--- src/rtl/imem_loader_if.sv ---
// rtl/imem_loader_if.sv - byte-stream input and instruction-memory write side of the loader
interface imem_loader_if #(
  parameter int ADDR_W  = 8,
  parameter int INSTR_W = 20
);
  logic               in_valid;
  logic [7:0]         in_data;
  logic               in_ready;
  logic               imem_we;
  logic [ADDR_W-1:0]  imem_addr;
  logic [INSTR_W-1:0] imem_wdata;
  logic               cpu_hold;
  logic               done;
  logic               err;
  logic [7:0]         count_loaded;

  modport master (
    output in_valid, in_data,
    input  in_ready, imem_we, imem_addr, imem_wdata, cpu_hold, done, err, count_loaded
  );

  modport slave (
    input  in_valid, in_data,
    output in_ready, imem_we, imem_addr, imem_wdata, cpu_hold, done, err, count_loaded
  );
endinterface

--- src/rtl/imem_loader.sv ---
// rtl/imem_loader.sv - assembles a framed byte stream into 20-bit words and writes imem from address 0
module imem_loader #(
  parameter int ADDR_W  = 8,
  parameter int INSTR_W = 20
) (
  input  logic          clkwire,
  input  logic          rst,
  imem_loader_if.slave  bus
);

  typedef enum logic [2:0] {
    S_IDLE, S_B0, S_B1, S_B2, S_WRITE, S_DONE
  } state_e;

  state_e             state_q, state_d;
  logic [7:0]         remaining_q;
  logic [ADDR_W-1:0]  addr_q;
  logic [7:0]         lo_q, mid_q;
  logic [INSTR_W-1:0] wdata_q;
  logic               hold_q;
  logic               err_q;
  logic [7:0]         count_q;
  logic               xfer;

  assign xfer = bus.in_valid && bus.in_ready;

  always_ff @(posedge clkwire) begin
    if (rst) state_q <= S_IDLE;
    else     state_q <= state_d;
  end

  always_comb begin
    state_d = state_q;
    case (state_q)
      S_IDLE:  if (xfer && bus.in_data != 8'd0) state_d = S_B0;
      S_B0:    if (xfer) state_d = S_B1;
      S_B1:    if (xfer) state_d = S_B2;
      S_B2:    if (xfer) state_d = S_WRITE;
      S_WRITE: state_d = (remaining_q == 8'd1) ? S_DONE : S_B0;
      S_DONE:  state_d = S_IDLE;
      default: state_d = S_IDLE;
    endcase
  end

  always_comb begin
    bus.in_ready = 1'b0;
    bus.imem_we  = 1'b0;
    bus.done     = 1'b0;
    case (state_q)
      S_IDLE, S_B0, S_B1, S_B2: bus.in_ready = 1'b1;
      S_WRITE:                  bus.imem_we  = 1'b1;
      S_DONE:                   bus.done     = 1'b1;
      default:                  bus.in_ready = 1'b0;
    endcase
  end

  // The output word is only replaced on the third byte, so imem_wdata stays stable between writes.
  always_ff @(posedge clkwire) begin
    if (rst) begin
      remaining_q <= 8'd0;
      addr_q      <= '0;
      lo_q        <= 8'd0;
      mid_q       <= 8'd0;
      wdata_q     <= '0;
      hold_q      <= 1'b0;
      err_q       <= 1'b0;
      count_q     <= 8'd0;
    end else begin
      case (state_q)
        S_IDLE: begin
          if (xfer && bus.in_data != 8'd0) begin
            remaining_q <= bus.in_data;
            addr_q      <= '0;
            err_q       <= 1'b0;
            count_q     <= 8'd0;
            hold_q      <= 1'b1;
          end
        end
        S_B0: if (xfer) lo_q <= bus.in_data;
        S_B1: if (xfer) mid_q <= bus.in_data;
        S_B2: begin
          if (xfer) begin
            wdata_q <= {bus.in_data[3:0], mid_q, lo_q};
            if (bus.in_data[7:4] != 4'd0) err_q <= 1'b1;
          end
        end
        S_WRITE: begin
          addr_q      <= addr_q + 1'b1;
          remaining_q <= remaining_q - 8'd1;
          count_q     <= count_q + 8'd1;
          if (remaining_q == 8'd1) hold_q <= 1'b0;
        end
        default: begin
        end
      endcase
    end
  end

  assign bus.imem_addr    = addr_q;
  assign bus.imem_wdata   = wdata_q;
  assign bus.cpu_hold     = hold_q;
  assign bus.err          = err_q;
  assign bus.count_loaded = count_q;

endmodule

--- src/flat_wrapper.sv ---
// flat-port wrapper written by rule: the top's interface ports become plain ports
module imem_loader_flat 
#(
  parameter int ADDR_W  = 8,
  parameter int INSTR_W = 20
)
  (clkwire, rst, bus_in_valid, bus_in_data, bus_in_ready, bus_imem_we, bus_imem_addr, bus_imem_wdata, bus_cpu_hold, bus_done, bus_err, bus_count_loaded);
  imem_loader_if #(.ADDR_W(ADDR_W), .INSTR_W(INSTR_W)) bus_i ();
  input  logic clkwire;
  input  logic rst;
  input wire logic [$bits(bus_i.in_valid)-1:0] bus_in_valid;
  input wire logic [$bits(bus_i.in_data)-1:0] bus_in_data;
  output wire logic [$bits(bus_i.in_ready)-1:0] bus_in_ready;
  output wire logic [$bits(bus_i.imem_we)-1:0] bus_imem_we;
  output wire logic [$bits(bus_i.imem_addr)-1:0] bus_imem_addr;
  output wire logic [$bits(bus_i.imem_wdata)-1:0] bus_imem_wdata;
  output wire logic [$bits(bus_i.cpu_hold)-1:0] bus_cpu_hold;
  output wire logic [$bits(bus_i.done)-1:0] bus_done;
  output wire logic [$bits(bus_i.err)-1:0] bus_err;
  output wire logic [$bits(bus_i.count_loaded)-1:0] bus_count_loaded;
  assign bus_i.in_valid = bus_in_valid;
  assign bus_i.in_data = bus_in_data;
  assign bus_in_ready = bus_i.in_ready;
  assign bus_imem_we = bus_i.imem_we;
  assign bus_imem_addr = bus_i.imem_addr;
  assign bus_imem_wdata = bus_i.imem_wdata;
  assign bus_cpu_hold = bus_i.cpu_hold;
  assign bus_done = bus_i.done;
  assign bus_err = bus_i.err;
  assign bus_count_loaded = bus_i.count_loaded;
  imem_loader #(.ADDR_W(ADDR_W), .INSTR_W(INSTR_W)) u_core (.clkwire(clkwire), .rst(rst), .bus(bus_i));
endmodule
--- config.mk ---
export PLATFORM = asap7
export DESIGN_NAME = imem_loader_flat
export DESIGN_NICKNAME = d
export VERILOG_FILES = /design/src/rtl/imem_loader_if.sv /design/src/rtl/imem_loader.sv /design/src/flat_wrapper.sv
export SDC_FILE = /design/constraint.sdc
export NUM_CORES = 1
export LEC_CHECK = 0
export BUFFER_PORTS_ARGS = -buffer_cell BUFx2_ASAP7_75t_R
export CAP_MARGIN = 30
export CORE_MARGIN = 2.5
export CORE_UTILIZATION = 40
export CORNER = BC
export DETAILED_ROUTE_END_ITERATION = 16
export PLACE_DENSITY = 0.67
export SYNTH_ARGS = -nofsm -noshare
export SYNTH_HDL_FRONTEND = slang
export SYNTH_SLANG_ARGS = --single-unit
--- constraint.sdc ---
# times in ps, capacitances in fF
create_clock -name clkwire -period 200 [get_ports clkwire]
set_input_delay 10 -clock clkwire [delete_from_list [all_inputs] [get_ports clkwire]]
set_output_delay 10 -clock clkwire [all_outputs]
set_load 0.5 [all_outputs]
Word-level counts from Yosys, hierarchy flattened
Index checks and enable logic that the tools add are counted.

Output and inout port bits: 41. Word-level logic and storage cells: 60. Bits in registers: 65. Bits of input ports: 11.

Multiplexer cells: 21. Reduce and logical (&&, ||, !) cells: 15. Equal/unequal tests: 12. $add $sub $neg: 3.

Operators by type and width (number): $pmux 8 s2 (3); $add 8x1->8 const B (2); $mux 8 (2); $mux 3 (5); $pmux 3 s5 (1); $ne 2x1->1 const B (6); $eq 8x1->1 const B (1); $mux 1 (8); $reduce_and 2->1 (4); $reduce_and 4->1 (2); $reduce_bool 8->1 (1); $sub 8x1->8 const B (1); $eq 3x2->1 const B (2); $eq 3x3->1 const B (2); $pmux 1 s2 (2); $reduce_bool 2->1 (2); $reduce_bool 4->1 (1); $reduce_or 4->1 (1); $eq 3x1->1 const B (1); $logic_not 3->1 (1); $reduce_and 3->1 (1); $logic_and 1x1->1 (2).

Longest topological paths before layout
Gate-level depths: netlist (run 1).

Depth after elaboration: 7. Mapped depth: 7. Gate-level depth less buffers: 5.

Least setup slack after synthesis (run 1)
OpenSTA, ideal clock, no wires.

Kind: reg-to-reg. Start: register u_core.state_q[2]. End: register u_core.remaining_q[6]. Arrival time: 156.1 ps. Path buffers: 1. Path slack: 28.7 ps. Setup time: 15.2 ps. Stages on the path, launching flop included: 6. Data required time: 184.8 ps. Clock period less this slack: 171.3 ps. Cell sequence: DFFHQNx1 -> INVx1 -> BUFx2 -> AND5x1 -> AO21x1 -> OA31x2.

Cells in the longest elaborated chain, start to end: 7. Elaborated cells between the ends (all ways): 13.

RTL lines: start, declared (RTL line imem_loader.sv:15) `state_e state_q, state_d;`; start signal, assigned (RTL line imem_loader.sv:29) `else state_q <= state_d;`; $eq 3x1->1 (tied with other cells) (RTL line imem_loader.sv:49) `case (state_q)`; $reduce_or 4->1 (RTL line imem_loader.sv:49); $mux 1 (RTL line imem_loader.sv:49); $logic_and 1x1->1 (RTL line imem_loader.sv:25) `assign xfer = bus.in_valid && bus.in_ready;`; $logic_and 1x1->1 (RTL line imem_loader.sv:71) `if (xfer && bus.in_data != 8'd0) begin`; $ne 2x1->1 (no source line); $reduce_and 2->1 (no source line); end signal, assigned (RTL line imem_loader.sv:72) `remaining_q <= bus.in_data;`; end signal, assigned (RTL line imem_loader.sv:89) `remaining_q <= remaining_q - 8'd1;`; end, declared (RTL line imem_loader.sv:16) `logic [7:0] remaining_q;`.

Several ways; a longest one is shown, not always the timed one. A chain may end at the register's enable or synchronous reset.

Final worst setup path (run 1)
Start: register u_core.state_q[2]. End: output bus_imem_we.

Cells in the longest elaborated chain, start to end: 2.

RTL lines: $eq 3x3->1 (RTL line imem_loader.sv:49); $mux 1 (RTL line imem_loader.sv:49); end, declared (RTL line flat_wrapper.sv:14) `output wire logic [$bits(bus_i.imem_we)-1:0] bus_imem_we;`.

No other way between the ends.

==> results of run 1 <==
-- synthesized netlist by cell type, drive strengths merged --
cell	number	area, µm²
AOI211	3	0.5249
DFFHQN	65	18.95
AND2	4	0.4082
OAI21	5	0.5832
OR5	4	0.4666
NOR2	2	0.1750
OR2	6	0.5249
INV	49	2.172
AND3	14	1.225
AND5	4	0.4666
OAI22	1	0.1458
OR3	11	0.9623
OA31	2	0.4374
AND4	7	0.7290
OR4	2	0.2333
AOI21	6	0.6998
AO21	17	1.487
AOI22	3	0.4374
NAND2	41	3.645
OA211	45	5.249
AO221	1	0.1458
BUF	24	2.187
AOI221	3	0.6124
OA22	1	0.1458
OA21	9	0.9185
AO22	1	0.1312
AO32	5	0.5832
-- power by group through the flow --
stage	Clock [mW]	Combinational, mW	Sequential, mW
floorplan	0	0.0949	0.542
global placement	0	0.115	0.544
detailed placement	0	0.115	0.545
CTS	0.335	0.128	0.524
global route	0.350	0.136	0.526
finish	0.330	0.130	0.524
-- worst paths after layout --
| kind | startpoint | endpoint | slack, ps | cells past startpoint |
|---|---|---|---|---|
| hold reg to reg | u_core.bus.imem_addr[6] | u_core.bus.imem_addr[6] | 49 | 2 |
| setup / recovery | u_core.state_q[2] | bus_imem_we | 10 | 5 |
| hold / removal | bus_in_data[7] | u_core.remaining_q[7] | 4 | 5 |
| setup reg to reg | u_core.state_q[2] | u_core.mid_q[1] | 17 | 7 |
-- layer usage --
| metal | track usage (%) | part of all wire (%) | vias to the layer above |
|---|---|---|---|
| M1 | - | - | 1354 |
| M2 | 10.47 | 39 | 1737 |
| M3 | 8.996 | 47 | 182 |
| M4 | 2.788 | 11 | 36 |
| M5 | 1.345 | 2.9 | 0 |
| M6 | 0 | 0 | 0 |
| M7 | 0 | 0 | - |
-- what timing repair did --
action	CTS	global route
hold buffers	20	0
setup endpoints to repair	1	1
setup buffers	3	6
gates cloned	0	0
hold endpoints to repair	30	0
pin swaps	0	2
resized for setup	2	1
-- flip-flops by register name (all words and copies together), names as in the netlist --
| signal | flops |
|---|---|
| u_core.remaining_q | 8 |
| u_core.bus.err | 1 |
| u_core.bus.count_loaded | 8 |
| u_core.bus.imem_addr | 8 |
| u_core.bus.cpu_hold | 1 |
| u_core.mid_q | 8 |
| u_core.state_q | 3 |
| u_core.lo_q | 8 |
| u_core.bus.imem_wdata | 20 |
-- kinds of logic (layout without fill, tap and decap cells) --
logic type	after synthesis	count (layout)	share of synthesized area, %
compound gates	102	102	27.35
simple gates	95	95	19.97
buf+inv	73	166	9.852
flops	65	65	42.83
-- final cells by class --
cell class | instances | area (µm²) | area share, %
Clock inverter | 6 | 0.8019 | 1.486
Inverter | 49 | 2.172 | 4.027
Multi-Input combinational cell | 197 | 20.94 | 38.81
Sequential cell | 65 | 18.98 | 35.19
Clock buffer | 10 | 0.8894 | 1.649
Tap cell | 76 | 2.216 | 4.108
Timing Repair Buffer | 101 | 7.946 | 14.73
-- critical path, delay by kind of cell, from the launching register on --
family,cells,cell delay (ps)
DFF,1,45
buffers and inverters,4,68
and+or+nand+nor,1,17
==> results.md, run 1 <==
- WL M4: 106 µm
- Clock power frac: around a third
- Total GRT Usage: 4.830%
- I/O pins: 52
- Root Buffer: BUFx2
- TritonCTS buffer count: 9
- Worst Hold Class: in2reg
- Crit path time final: ~190 ps
- Post-Synthesis Cells: 335
- Worst hold margin: between 3 and 4 ps
- Buffers on Ports: 51
- Setup slack at placement: between 20 and 25 ps
- Most frequent CP cell: INVx1
- Avg Cell Area, Syn: between 0.1 and 0.15 µm²
- Placed inst area: roughly 50 µm²
- Antenna-violating nets left: 0
- Synth warn: 1
- Cell variety after synth: 33
- Post-Layout Cell Count: around 500
- Clock-pin transition on the worst setup and hold timing paths: 29 ps
- Switching power: slightly below 0.3 mW
- Routed length on M2: between 300 and 400 µm
- Post-route cell area: roughly 54 µm²
- Layout Nets: between 400 and 500
- Final setup vio count: 0
- TritonCTS clock tree: done
- Seq cells post-synth: 65
- CTS Buffer Depth: 2
- Worst VDD drop: 7.756 mV
- Fill count: 556
- Sum Neg Setup Slack: 0 ps
- Worst path max stage delay: approximately 45 ps
- Initial core utilization: roughly two fifths
- Combinational cell fraction of total power: approximately an eighth
- Antenna cell count: 0
- Inst Count DP: approximately 460
- Routability congestion estimate: 0.5832
- Share of cells above drive strength 1: 44.86%
- Seq/Total Area, Yosys: a little over two fifths
- Pwr dens: about 18,000 nW/µm²
- Worst-Margin Slew: slightly below 70 ps
- P_int: roughly 0.69 mW
- Crit path max fanout: 12
- Via count: roughly 3,300
- Number of max-cap violations: 0
- Final Util: roughly half
- Sequential power share: 53.3%
- Global-route wire length before repair: between 1500 and 2000 µm
- Final Max Tran Viols: 0
- Die W: ~16 µm
- Skew final: 4.141 ps
- Vias per inst: approximately 6.6
- Critical path class: reg2out
- Commonest non-fill, non-tap cell in the layout: BUFx2
- Vias in the first global route: 2,974
- Initial DRC count: between 80 and 90
- Worst slew margin relative to its limit: about four fifths
- Core ar.: between 100 and 150 µm²
- Die Ht: between 15 and 20 µm
- Largest net degree at the start of global routing: 39
- Worst-path cell chain: INVx1 > NAND2x2 > INVx1 > BUFx4f > BUFx2
- Overall power: about 1 mW
- Most frequent cells in the layout: 80 x BUFx2, 63 x DFFHQNx1, 47 x INVx1
- Switching share of power: 29.67%
- Area of the die: about 240 µm²
- CP max-delay cell: DFFHQNx1
- Worst-Skew Late Latency: 47 ps
- Fin crit share: between 90% and 100%
- H-tree depth: 3
- Hpwl dp: 698 µm
- Total global routing overflow: 0
- F_max: between 5000 and 6000 MHz
- Crit start category: register
- Worst setup margin: between 9 and 10 ps
- TritonRoute pass-1 iters: 4
- Total Wirelength: ~1000 µm
- WL M3: about 460 µm
- Status: complete, no violations
- Synth-to-Final Area Change: 21.91%
- Mapped cell area: around 44 µm²
- WL per Instance: about 1.9 µm
- Row count: 38
- Final hold vios: 0
- Count of clock tree sinks: 65
- Crit. End Element: primary output
- Worst Path Arrival: about 180 ps
- Residual DRC count: 0
- LEAKAGE: 35.72 nW
- Syn nets: around 350
- WP data required: 190 ps
No activity file was read; power rests on OpenSTA's default activity.
==> run 2, diff against run 1 <==
--- a/config.mk
+++ b/config.mk
@@ -10,6 +10,7 @@
 export CORE_MARGIN = 2.5
 export CORE_UTILIZATION = 40
 export CORNER = BC
+export CTS_BUF_LIST = BUFx4_ASAP7_75t_R BUFx8_ASAP7_75t_R
 export DETAILED_ROUTE_END_ITERATION = 16
 export PLACE_DENSITY = 0.67
 export SYNTH_ARGS = -nofsm -noshare
==> results.md, run 2 (synthesis results as in run 1) <==
- Status: complete, no violations
- Critical path class: reg2out
- Vias per inst: 6.592
- Count of clock tree sinks: 65
- Root Buffer: BUFx4
- Final Max Tran Viols: 0
- Fin crit share: a little over nine tenths
- Routed length on M2: approximately 390 µm
- Total GRT Usage: under 10%
- Share of cells above drive strength 1: between 40 and 50%
- TritonCTS clock tree: done
- Fill count: between 500 and 600
- Worst setup margin: ~8.5 ps
- Die W: about 16 µm
- Die Ht: 15.52 µm
- Worst Hold Class: in2reg
- Buffers on Ports: between 50 and 60
- Crit start category: register
- Worst Path Arrival: between 150 and 200 ps
- TritonCTS buffer count: 9
- Reg-to-reg critical path startpoint: u_core.state_q[1]
- Worst path max stage delay: roughly 46 ps
- Antenna cell count: 0
- CP Launch Point: u_core.state_q[0]
- Total global routing overflow: 0
- Number of max-cap violations: 0
- Final setup vio count: 0
- CP max-delay cell: DFFHQNx2
- WL M4: 95 µm
- Setup slack at placement: roughly 23 ps
- Hpwl dp: between 600 and 700 µm
- Sum Neg Setup Slack: 0 ps
- F_max: 5222 MHz
- Commonest non-fill, non-tap cell in the layout: BUFx2
- Crit path max fanout: 12
- Pwr dens: between 15,000 and 20,000 nW/µm²
- Placed inst area: between 40 and 50 µm²
- CTS Buffer Depth: 2
- WP data required: between 150 and 200 ps
- Worst-Skew Late Latency: 46 ps
- LEAKAGE: about 36 nW
- H-tree depth: 3
- WL M3: ~450 µm
- Worst slew margin relative to its limit: roughly four fifths
- Area of the die: between 200 and 250 µm²
- Layout Nets: 433
- Core ar.: approximately 110 µm²
- Crit. End Element: primary output
- Clock-pin transition on the worst setup and hold timing paths: between 15 and 20 ps
- Vias in the first global route: 2,975
- Residual DRC count: 0
- Initial DRC count: 150
- Crit path time final: 191.5 ps
- Final hold vios: 0
- Most frequent cells in the layout: 72 x BUFx2, 63 x DFFHQNx1, 46 x INVx1
- Max FFs per register: 20
- Worst VDD drop: around 8.5 mV
- Initial core utilization: about two fifths
- Worst Hold Launch: bus_in_data[1]
- Global-route wire length before repair: 1505 µm
- Antenna-violating nets left: 0
- Routability congestion estimate: 0.5832
- WL per Instance: about 1.9 µm
- Inst Count DP: ~460
- Overall power: roughly 1.0 mW
- TritonRoute pass-1 iters: 4
- Post-Layout Cell Count: 503
- Worst-Margin Slew: slightly below 70 ps
- Synth-to-Final Area Change: 21.85%
- Post-route cell area: 53.92 µm²
- Worst-path cell chain: AND2x4 > NAND2x2 > INVx1 > BUFx3 > BUFx2
- Largest net degree at the start of global routing: 39
- Row count: 38
- I/O pins: between 50 and 60
- Top sig layer: M5
- Via count: roughly 3,300
- Skew final: roughly 2.7 ps
- Total Wirelength: around 960 µm
-- run 2: cell types whose count changed in the layout (fill, tap and decap cells not counted) --
cell    before  now
BUFx3       27   26
INVx2        2    4
BUFx12       1    0
BUFx4f       1    0
INVx1       47   46
BUFx4        0    9
BUFx2       80   72
-- run 2: power breakdown --
group	switching [mW]	internal [mW]	leakage, nW
clock network	0.211	0.133	1.19
logic	0.0670	0.0613	23.6
registers	0.0138	0.511	10.8
-- run 2: timing repair --
action | in CTS | in global routing
gates cloned | 0 | 0
pin swaps | 1 | 1
gates resized for setup | 3 | 0
setup endpoints to repair | 1 | 1
setup buffers | 2 | 5
hold buffers | 19 | 2
hold endpoints to repair | 26 | 4
-- run 2: worst max-delay path: cells and delay by family, from the launching register on --
family        cells  cell delay [ps]
buf+inv           3               49
flops             1               46
simple gates      2               36
-- run 2: path summary, 6_finish.rpt --
kind / endpoint / slack (ps) / cells past startpoint
worst max-delay path: bus_imem_we / 9 / 5
worst min-delay path: u_core.remaining_q[1] / 6 / 5
worst max register to register: u_core.bus.err / 20 / 6
worst min register to register: u_core.bus.cpu_hold / 49 / 2
-- run 2: routing by layer --
| layer | GRT usage (%) | up-vias |
|---|---|---|
| M1 | - | 1352 |
| M2 | 10.30 | 1755 |
| M3 | 8.715 | 173 |
| M4 | 2.610 | 36 |
| M5 | 1.443 | 0 |
| M6 | 0 | 0 |
| M7 | 0 | - |
-- run 2: cell type report --
type | instances | area [µm²] | area share [%]
sequential | 65 | 18.98 | 35.21
inverter | 49 | 2.187 | 4.056
clock inverter | 7 | 0.8602 | 1.595
timing repair buffer | 100 | 7.815 | 14.49
clock buffer | 9 | 0.9185 | 1.704
tap | 76 | 2.216 | 4.110
multi-input combinational | 197 | 20.94 | 38.83
-- run 2: stage by stage --
stage	hold WS (ps)	utilization (%)
2_1_floorplan	11.68	-
3_3_place_gp	30.68	46.47
3_5_place_dp	30.67	46.47
4_1_cts	0.3438	49.62
5_1_grt	4.892	50.16
6_report	5.600	50.16
==> run 3, diff against run 2 <==
--- a/config.mk
+++ b/config.mk
@@ -7,12 +7,14 @@
 export LEC_CHECK = 0
 export BUFFER_PORTS_ARGS = -buffer_cell BUFx2_ASAP7_75t_R
 export CAP_MARGIN = 30
+export CELL_PAD_IN_SITES_DETAIL_PLACEMENT = 0
+export CELL_PAD_IN_SITES_GLOBAL_PLACEMENT = 1
 export CORE_MARGIN = 2.5
 export CORE_UTILIZATION = 40
 export CORNER = BC
 export CTS_BUF_LIST = BUFx4_ASAP7_75t_R BUFx8_ASAP7_75t_R
 export DETAILED_ROUTE_END_ITERATION = 16
-export PLACE_DENSITY = 0.67
+export PLACE_DENSITY = 0.79
 export SYNTH_ARGS = -nofsm -noshare
 export SYNTH_HDL_FRONTEND = slang
 export SYNTH_SLANG_ARGS = --single-unit
==> results.md, run 3 (synthesis results as in run 1) <==
- Status: complete, no violations
- Residual DRC count: 0
- Worst-Skew Late Latency: between 40 and 50 ps
- Core ar.: 107.5 µm²
- Via count: 3,316
- CP max-delay cell: DFFHQNx1
- LEAKAGE: 34.66 nW
- Total GRT Usage: 4.718%
- Worst Path Arrival: approximately 180 ps
- CP bufs+invs: 4
- Worst Hold Class: in2reg
- Die W: 15.52 µm
- Commonest non-fill, non-tap cell in the layout: BUFx2
- Synth-to-Final Area Change: 20.46%
- Final Util: 49.59%
- Sum Neg Setup Slack: 0 ps
- F_max: about 5200 MHz
- Layout Nets: ~430
- Largest net degree at the start of global routing: 35
- WL per Instance: ~1.9 µm
- Initial DRC count: 81
- Worst path max stage delay: approximately 46 ps
- Crit. End Element: primary output
- Clock-pin transition on the worst setup and hold timing paths: 19 ps
- R2R Setup Slk: between 20 and 25 ps
- Antenna-violating nets left: 0
- Number of max-cap violations: 0
- Final setup vio count: 0
- WP data required: approximately 190 ps
- TritonRoute pass-1 iters: 4
- Worst-Margin Slew: ~57 ps
- Routed length on M2: 389 µm
- Vias per inst: around 6.7
- Worst-path cell chain: INVx1 > NAND2x2 > INVx1 > BUFx3 > BUFx2
- Global-route wire length before repair: around 1500 µm
- Crit start category: register
- Crit path time final: roughly 190 ps
- RSZ-0062 raised after global routing: no
- Hpwl dp: between 600 and 700 µm
- Antenna cell count: 0
- Pwr dens: 18,680 nW/µm²
- Critical path class: reg2out
- Most frequent cells in the layout: 73 x BUFx2, 63 x DFFHQNx1, 47 x INVx1
- Top Family by Delay on Critical Path: buffers and inverters
- Final Max Tran Viols: 0
- Inst Count DP: roughly 460
- Buffers on Ports: 51
- Total Wirelength: roughly 940 µm
- TritonCTS buffer count: 9
- Fill count: 579
- H-tree depth: 3
- Share of cells above drive strength 1: roughly 44%
- Row count: 38
- Fin crit share: between 90 and 100%
- CTS Buffer Depth: 2
- Max FFs per register: 20
- Skew final: about 2.5 ps
- Count of clock tree sinks: 65
- Final hold vios: 0
- Worst VDD drop: roughly 6.0 mV
- WL M4: between 90 and 100 µm
- Total global routing overflow: 0
- TritonCTS clock tree: done
- Most frequent CP cell: INVx1
- Worst slew margin relative to its limit: between 80% and 90%
- Area of the die: 240.8 µm²
- WL M3: 434 µm
- Routability congestion estimate: 0.5551
- Die Ht: 15.52 µm
- I/O pins: 52
- Crit path max fanout: 12
- Vias in the first global route: around 3,000
- Overall power: between 0.9 and 1 mW
- Post-Layout Cell Count: between 400 and 500
- Root Buffer: BUFx4
- Initial core utilization: roughly two fifths
[run 3: changes by cell type in the layout (fill, tap and decap cells not counted)]
cell and change:
INVx2 -1, BUFx6f -1, BUFx3 -6, INVx3 -2, BUFx2 +1, INVx1 +1
INVx6 -1, INVx4 +3
[run 3: area by class of cell]
| cell class | instances | area [µm²] | share of cell area [%] |
|---|---|---|---|
| inverters | 49 | 2.172 | 4.075 |
| clock inverters | 7 | 0.8602 | 1.614 |
| flip-flops and latches | 65 | 18.98 | 35.61 |
| repair buffers | 94 | 7.217 | 13.54 |
| well taps | 76 | 2.216 | 4.158 |
| clock buffers | 9 | 0.9185 | 1.723 |
| multi-input cells | 197 | 20.94 | 39.28 |
[run 3: worst min-delay path, cell delays in order]
cell and delay, ps:
BUFx2 10, BUFx2 17, OA211x2 23
[run 3: per-stage QoR]
stage	area (µm²)	hold WS [ps]	worst slack [ps]
global placement	49.63	30.22	13.13
floorplan	44.25	11.68	28.74
CTS	53.30	1.466	8.803
finish	53.30	2.059	9.459
global route	53.30	0.8054	0.1969
detailed placement	49.63	30.58	11.97
[run 3: path summary, 6_finish.rpt]
path,from,endpoint,cells after the start
min reg2reg,u_core.remaining_q[4],u_core.remaining_q[4],1
max,u_core.state_q[2],bus_imem_we,5
min,bus_in_data[0],u_core.lo_q[0],3
max reg2reg,u_core.state_q[1],u_core.bus.imem_addr[7],6
[run 3: timing repair]
item                                    4_1_cts  5_1_grt
hold endpoints to repair                     30        0
hold buffers                                 22        0
setup buffers                                 3        0
gates resized for setup                       2        0
endpoints found under the setup margin        1        0
[run 3: report_power, final]
| part | total (mW) | switching, mW | internal, mW |
|---|---|---|---|
| combinational | 0.127 | 0.0663 | 0.0603 |
| sequential | 0.526 | 0.0141 | 0.511 |
| clock | 0.344 | 0.212 | 0.132 |
[run 3: metal layers]
| metal | vias up | GRT usage (%) | share of wire [%] |
|---|---|---|---|
| M1 | 1340 | - | - |
| M2 | 1786 | 10.43 | 41 |
| M3 | 155 | 8.776 | 46 |
| M4 | 35 | 2.417 | 9.9 |
| M5 | 0 | 1.410 | 2.8 |
| M6 | 0 | 0 | 0 |
| M7 | - | 0 | 0 |
